### src/rtl/wide_op_driver.sv
// Wide-adder initiator: loads op1/op2 from a narrow beat stream, fires the adder for one cycle,
// waits LAT cycles, captures res and streams it back. Optional self-check: WIDE_OP_DRIVER_CHECK_EN.
//
// state   | meaning
// LOAD_A  | accept op1 beats, LSB beat first
// LOAD_B  | accept op2 beats, LSB beat first
// ISSUE   | one-cycle adder enable (en1 + en2 = 8'hFF)
// WAIT    | capture-latency countdown, res sampled on terminal count
// DRAIN   | return result beats, done on the last handshake
module wide_op_driver #(
   parameter int WIDTH = 256,
   parameter int BEAT  = 32,
   parameter int LAT   = 2
) (
   input  logic             clk,
   input  logic             rst_n,
   input  logic             in_valid,
   output logic             in_ready,
   input  logic [BEAT-1:0]  in_data,
   output logic [WIDTH-1:0] op1,
   output logic [WIDTH-1:0] op2,
   output logic [7:0]       en1,
   output logic [7:0]       en2,
   input  logic [WIDTH-1:0] res,
   output logic             out_valid,
   input  logic             out_ready,
   output logic [BEAT-1:0]  out_data,
   output logic             done,
   output logic             busy,
   output logic             mismatch
);
   localparam int NB  = WIDTH / BEAT;
   localparam int BCW = (NB > 1) ? $clog2(NB) : 1;
   localparam int WCW = (LAT > 1) ? $clog2(LAT) : 1;
   localparam logic [BCW-1:0] LAST_BEAT = BCW'(NB - 1);
   localparam logic [WCW-1:0] WAIT_LOAD = WCW'(LAT - 1);

   typedef enum logic [2:0] {LOAD_A, LOAD_B, ISSUE, WAIT, DRAIN} state_t;

   state_t           state_q, state_d;
   logic [BCW-1:0]   beat_q;
   logic [WCW-1:0]   wait_q;
   logic [WIDTH-1:0] result_q;
   logic             accept, last_beat, capture, drain_hs;

   assign last_beat = (beat_q == LAST_BEAT);

   always_comb begin
      state_d   = state_q;
      in_ready  = 1'b0;
      en1       = 8'h00;
      en2       = 8'h00;
      out_valid = 1'b0;
      done      = 1'b0;
      busy      = 1'b1;
      accept    = 1'b0;
      capture   = 1'b0;
      drain_hs  = 1'b0;
      case (state_q)
         LOAD_A: begin
            in_ready = 1'b1;
            busy     = 1'b0;
            accept   = in_valid;
            if (accept && last_beat) state_d = LOAD_B;
         end
         LOAD_B: begin
            in_ready = 1'b1;
            accept   = in_valid;
            if (accept && last_beat) state_d = ISSUE;
         end
         ISSUE: begin
            en1     = 8'hFF;
            state_d = WAIT;
         end
         WAIT: begin
            if (wait_q == '0) begin
               capture = 1'b1;
               state_d = DRAIN;
            end
         end
         DRAIN: begin
            out_valid = 1'b1;
            drain_hs  = out_ready;
            if (drain_hs && last_beat) begin
               done    = 1'b1;
               state_d = LOAD_A;
            end
         end
         default: state_d = LOAD_A;
      endcase
   end

   // One beat counter serves loading and draining; it is back at 0 after every wrap.
   always_ff @(posedge clk) begin
      if (!rst_n) begin
         state_q  <= LOAD_A;
         beat_q   <= '0;
         wait_q   <= '0;
         op1      <= '0;
         op2      <= '0;
         result_q <= '0;
      end else begin
         state_q <= state_d;
         if (accept) begin
            if (state_q == LOAD_A) op1[BEAT*int'(beat_q) +: BEAT] <= in_data;
            else                   op2[BEAT*int'(beat_q) +: BEAT] <= in_data;
         end
         if (accept || drain_hs) beat_q <= last_beat ? '0 : beat_q + 1'b1;
         if (state_q == ISSUE)                wait_q <= WAIT_LOAD;
         else if (state_q == WAIT && !capture) wait_q <= wait_q - 1'b1;
         if (capture) result_q <= res;
      end
   end

   assign out_data = out_valid ? result_q[BEAT*int'(beat_q) +: BEAT] : '0;

`ifdef WIDE_OP_DRIVER_CHECK_EN
   logic [WIDTH-1:0] expect_sum;
   logic             mismatch_q;

   assign expect_sum = op1 + op2;

   always_ff @(posedge clk) begin
      if (!rst_n)                           mismatch_q <= 1'b0;
      else if (capture && res != expect_sum) mismatch_q <= 1'b1;
   end

   assign mismatch = mismatch_q;
`else
   assign mismatch = 1'b0;
`endif

endmodule

### config.mk
export PLATFORM = ihp-sg13g2
export DESIGN_NAME = wide_op_driver
export DESIGN_NICKNAME = d
export VERILOG_FILES = /design/src/rtl/wide_op_driver.sv
export SDC_FILE = /design/constraint.sdc
export NUM_CORES = 2
export LEC_CHECK = 0
export BUFFER_PORTS_ARGS = -buffer_cell sg13g2_buf_2
export CORE_MARGIN = 17
export CORE_UTILIZATION = 50
export CTS_CLUSTER_DIAMETER = 60
export CTS_CLUSTER_SIZE = 5
export DETAILED_ROUTE_END_ITERATION = 12
export HOLD_SLACK_MARGIN = 0.08
export PLACE_DENSITY = 0.83
export SETUP_SLACK_MARGIN = 0.3
export SYNTH_ARGS = -nofsm -noshare
export SYNTH_HDL_FRONTEND = slang
export SYNTH_SLANG_ARGS = --single-unit
### constraint.sdc
create_clock -name clk -period 1.2 [get_ports clk]
set_clock_uncertainty 0.15 [all_clocks]
set_input_delay 0.18 -clock clk [delete_from_list [all_inputs] [get_ports clk]]
set_output_delay 0.18 -clock clk [all_outputs]
set_load 0.05 [all_outputs]
# Word level (Yosys, flattened, before mapping)
# Index checks and enable logic that the tools add are counted.
# Widths: inputs -> output; s select.
[word_totals]
in_bits = 292
regBits = 775
elab_cells = 54
out_inout_bits = 565
[op_classes]
muxes = 21
shifts = 3
n_bitwise = 1
n_addsub = 3
n_eq_ne = 9
reduce_logical = 11
[ops]
columns = ["operator", "n"]
rows = [
  ["$bwmux 256", 2],
  ["$shift 32x33->256 const A", 1],
  ["$shiftx 256x9->32", 1],
  ["$shiftx 32x33->256", 1],
  ["$neg 8->33", 1],
  ["$mux 32", 1],
  ["$mux 3", 5],
  ["$pmux 3 s5", 1],
  ["$mux 1", 11],
  ["$mux 8", 1],
  ["$ne 2x2->1 const B", 4],
  ["$eq 3x2->1 const B", 2],
  ["$eq 3x3->1 const B", 2],
  ["$reduce_and 2->1", 2],
  ["$reduce_and 4->1", 1],
  ["$add 3x1->3 const B", 1],
  ["$eq 3x1->1 const B", 1],
  ["$logic_and 1x1->1", 3],
  ["$logic_not 3->1", 1],
  ["$reduce_bool 2->1", 1],
  ["$reduce_or 2->1", 1],
  ["$logic_not 1->1", 1],
  ["$logic_or 1x1->1", 1],
  ["$not 1->1", 1],
  ["$sub 1x1->1 const B", 1],
]

# Depth between registers and ports, before layout
[logic_depth]
word_depth = 6
depth_mapped = 9
mapped_depth_nobuf = 5

# Least setup slack after synthesis
# Ideal clock, no wire load.
[synth_path]
path_kind = "register to output"
startpoint = "register state_q[2]"
endpoint = "output en1[1]"
t_required_ps = 870
path_stages_with_launch = 5
path_slack_ps = -252
n_path_buf = 2
arrival_ps = 1122
cell_sequence = "dfrbpq_1 buf_8 nand2b_1 nor2_1 buf_1"
[synth_via]
elab_chain_len = 2
[synth_rtl]
columns = ["item", "line", "source"]
rows = [
  ["start: declaration", "40", "state_t state_q, state_d;"],
  ["start signal: assignment", "103", "state_q <= state_d;"],
  ["$eq 3x2->1", "59", "case (state_q)"],
  ["$mux 8", "59", ""],
  ["end: declaration", "22", "output logic [7:0] en1,"],
]
# No other way between the ends.

# Worst setup path in the final report
[layout_path]
startpoint = "register beat_q[0]"
endpoint = "output out_data[10]"
[layout_via]
elab_chain_len = 2
[layout_rtl]
columns = ["item", "line", "source"]
rows = [
  ["start: declaration", "41", "logic [BCW-1:0] beat_q;"],
  ["start signal: assignment", "108", "if (accept || drain_hs) beat_q <= last_beat ? '0 : beat_q + 1'b1;"],
  ["$shiftx 256x9->32", "115", "assign out_data = out_valid ? result_q[BEAT*int'(beat_q) +: BEAT] : '0;"],
  ["$mux 32", "115", ""],
  ["end: declaration", "27", "output logic [BEAT-1:0] out_data,"],
]
# No other way between the ends.

==> out/metrics.yaml <==
status: "finished, violations left"
violations: "negative hold slack, max-fanout violations, negative setup slack"
crit_chain: "buf_8 -> buf_16 -> buf_16 -> buf_1 -> mux4_1 -> nor2b_2 -> a21o_2 -> buf_8"
rsz0062_at_grt: "true"
start_util_pct: 50.8
dp.final_hpwl_um: 142000
clk_latency_ps: 400
detail_route.wl_per_cell_um: 48.3
fmax_mhz: 532
antenna_cells: 0
crit_path_end_kind: "primary output"
portBuffers: 847
ys_seq_area_share_pct: 58.3
worstHoldPathCells: 5
grt_pass1_vias: 33800
place_ws_ps: -561
r2r_setup_slack_ps: -610
cap_viol_max_count: 0
drive_gt1_share_pct: 29.5
worstReg2RegStart: "beat_q[0]"
drt-initial-drc-count: 5022
clockBufferDepth: 4
regArea_mm2: 0.0380
worstSetupStartpointType: "register"
whs_ps: -4.49
grt_usage_pct: 19.9
min_period_over_period_pct: 157
min_period_ps: 1880
yosysTopAreaCell: "dfrbpq_1"
max_slew_margin_pct: 87.9
area_growth_pct: 54.4
io_pins: 857
grt_start_max_net_pins: 17
cts_buffers: 210
via_count: 36400
worstPathRequired_ps: 870
yosysTopAreaCellShare_pct: 58.3
setup_viol: 820
die_height_um: 395
fin_setup_tns_ps: -306690
core_area_mm2: 0.128
hp-class: "primary input to register"
viasPerCell: 6.81
rows: 94
antenna_found_initial: 0
root_buffer: "buf_16"
fanout_violations: 1
ys_ff_latch: 775
final_cells: 5351
place_inst: 4773
ant_nets: 0
cts_tree: "done"
tap_cells: 0
critPathKind: "register to primary output"
grt_overflow_total: 0
dr.pass1.iters: 5
crit_slowest_cell: "mux4_1"
synth_warnings: 1
die-area_mm2: 0.156
hold_viol_final: 1
yosys-top-cells-area: "dfrbpq_1 (58%), mux2_1 (14%), and2_1 (7.2%)"
p_per_area_mw_per_mm2: 766
cts.clk_slew.worst_paths_ps: 20
setup_ws_ps: -680
crit_path_max_fanout: 7
leakage_nw: 2960
tightest_slew_ps: 302
htreeDepth: 5
wl_um: 258000
clock-sinks: 775
peakVddDrop_mv: 23.0
avgSynthCellArea_um2: 22.5
gp_congestion: 0.625
maxSlewViolCount: 0
min_to: "state_q[1]"
synthFlopType: "dfrbpq_1"
syn_area_mm2: 0.0651
cp_data_arrival_time_ps: 1550
grt_pass1_wl_um: 336000
synthDistinctLibCells: 30
reg2regPathDepth: 14
final_util_pct: 78.5
nets: 5631
r2r_end: "op2[202]"
critical_path.max_stage_delay_ps: 250
hp-start: "in_valid"
drc: 0
synth_cells: 2894
multi_input_area_mm2: 0.0231
fill_cells: 3893
die_w_um: 395
cell usage in the layout (no fill, tap or decap), types with 3 or more instances in the layout:
master / Yosys / routed
dfrbpq_2: 0 / 5
tiehi: 1 / 775
nor3_2: 0 / 4
mux4_1: 64 / 64
buf_2: 21 / 912
inv_2: 0 / 5
o21ai_1: 256 / 256
dfrbpq_1: 775 / 770
nor2b_1: 34 / 11
and2_1: 515 / 514
inv_1: 3 / 3
buf_4: 70 / 66
nand2_1: 70 / 69
or4_1: 7 / 7
dlygate4sd3_1: 0 / 299
nor4_2: 3 / 3
buf_16: 14 / 279
buf_1: 168 / 201
a21oi_1: 6 / 6
nor2_2: 0 / 4
nand3_1: 226 / 226
nand4_1: 3 / 3
a21o_2: 0 / 32
tielo: 1 / 9
buf_8: 51 / 235
nand2b_1: 38 / 37
nor2b_2: 2 / 25
nand3b_1: 5 / 5
mux2_1: 513 / 512
layout make-up:
cell class	count	share of cell area (%)
sequential	775	37.8
timing repair buffer	1775	23.9
multi-input combinational	1790	22.9
clock buffer	217	9.66
tie	784	5.66
clock inverter	7	0.0469
inverter	3	0.0271
layer usage:
layer	share of wire [%]	wire length [µm]	up-vias	global-route usage, %
Metal5	0.75	1950	-	0.219
Metal4	16	41700	190	6.65
Metal3	36	92200	3714	25.8
Metal2	47	123000	17700	50.2
Metal1	-	-	14800	-
kinds of logic (layout without fill, tap and decap cells):
logic type             Yosys count  after routing  share of synthesized area, %
XOR/XNOR                         2              2                        0.0446
flip-flops                     775            775                          58.3
AND/OR/NAND/NOR                916            916                          12.7
AO/OA/AOI/OAI                  295            295                          4.30
other                            2            784                        0.0223
buffers and inverters          327           2002                          6.57
multiplexers                   577            577                          18.0
cells in the mapped netlist (all sizes together) (4+ instances only):
cell type  count
nand3        226
buf          324
dfrbpq       775
nand2b        38
a21o          32
nor3           4
nand3b         5
nor2           4
mux4          64
o21ai        256
or4            7
a21oi          6
and2         515
mux2         513
nand2         70
nor2b         36
worst max-delay path, delay by kind of cell (launching register included):
| kind | cells | cell delay (ps) |
|---|---|---|
| muxes | 1 | 250 |
| buffers and inverters | 5 | 460 |
| DFF | 1 | 190 |
| AOI/OAI and AO/OA | 1 | 150 |
| and+or+nand+nor | 1 | 100 |
how the worst max path moves through the flow:
stage / start / end / slack, ps / cells after the start
6_report: beat_q[0] / out_data[10] / -680 / 8
5_1_grt: beat_q[0] / out_data[10] / -750 / 8
4_1_cts: beat_q[0] / out_data[29] / -650 / 7
2_1_floorplan: state_q[2] / op1[22] / -90 / 8
3_3_place_gp: beat_q[0] / op1[244] / -330 / 8
3_5_place_dp: beat_q[0] / op2[220] / -560 / 11
flip-flops by register name, indices dropped and copies added, names as in the netlist:
register and cells:
result_q 256, op2 256, wait_q 1, op1 256, state_q 3, beat_q 3
what timing repair did:
item / in CTS / in global routing
pin swaps: 30 / 25
setup buffers: 28 / 27
gates resized for setup: 226 / 72
cloned: 0 / 0
endpoints found under the hold margin: 730 / 11
hold buffers: 297 / 2
setup endpoints to repair: 1331 / 1331
through the flow:
step / total power [mW] / cell area, µm²
finish: 77.0 / 101000
global route: 78.0 / 101000
CTS: 75.4 / 99600
detailed placement: 38.9 / 82800
global placement: 38.8 / 82800
floorplan: 37.4 / 71400
power breakdown:
group	switching [mW]	internal [mW]
sequential	0.104	35.3
combinational	2.34	2.15
clock	11.2	25.9
(Power assumes the default switching activity.)
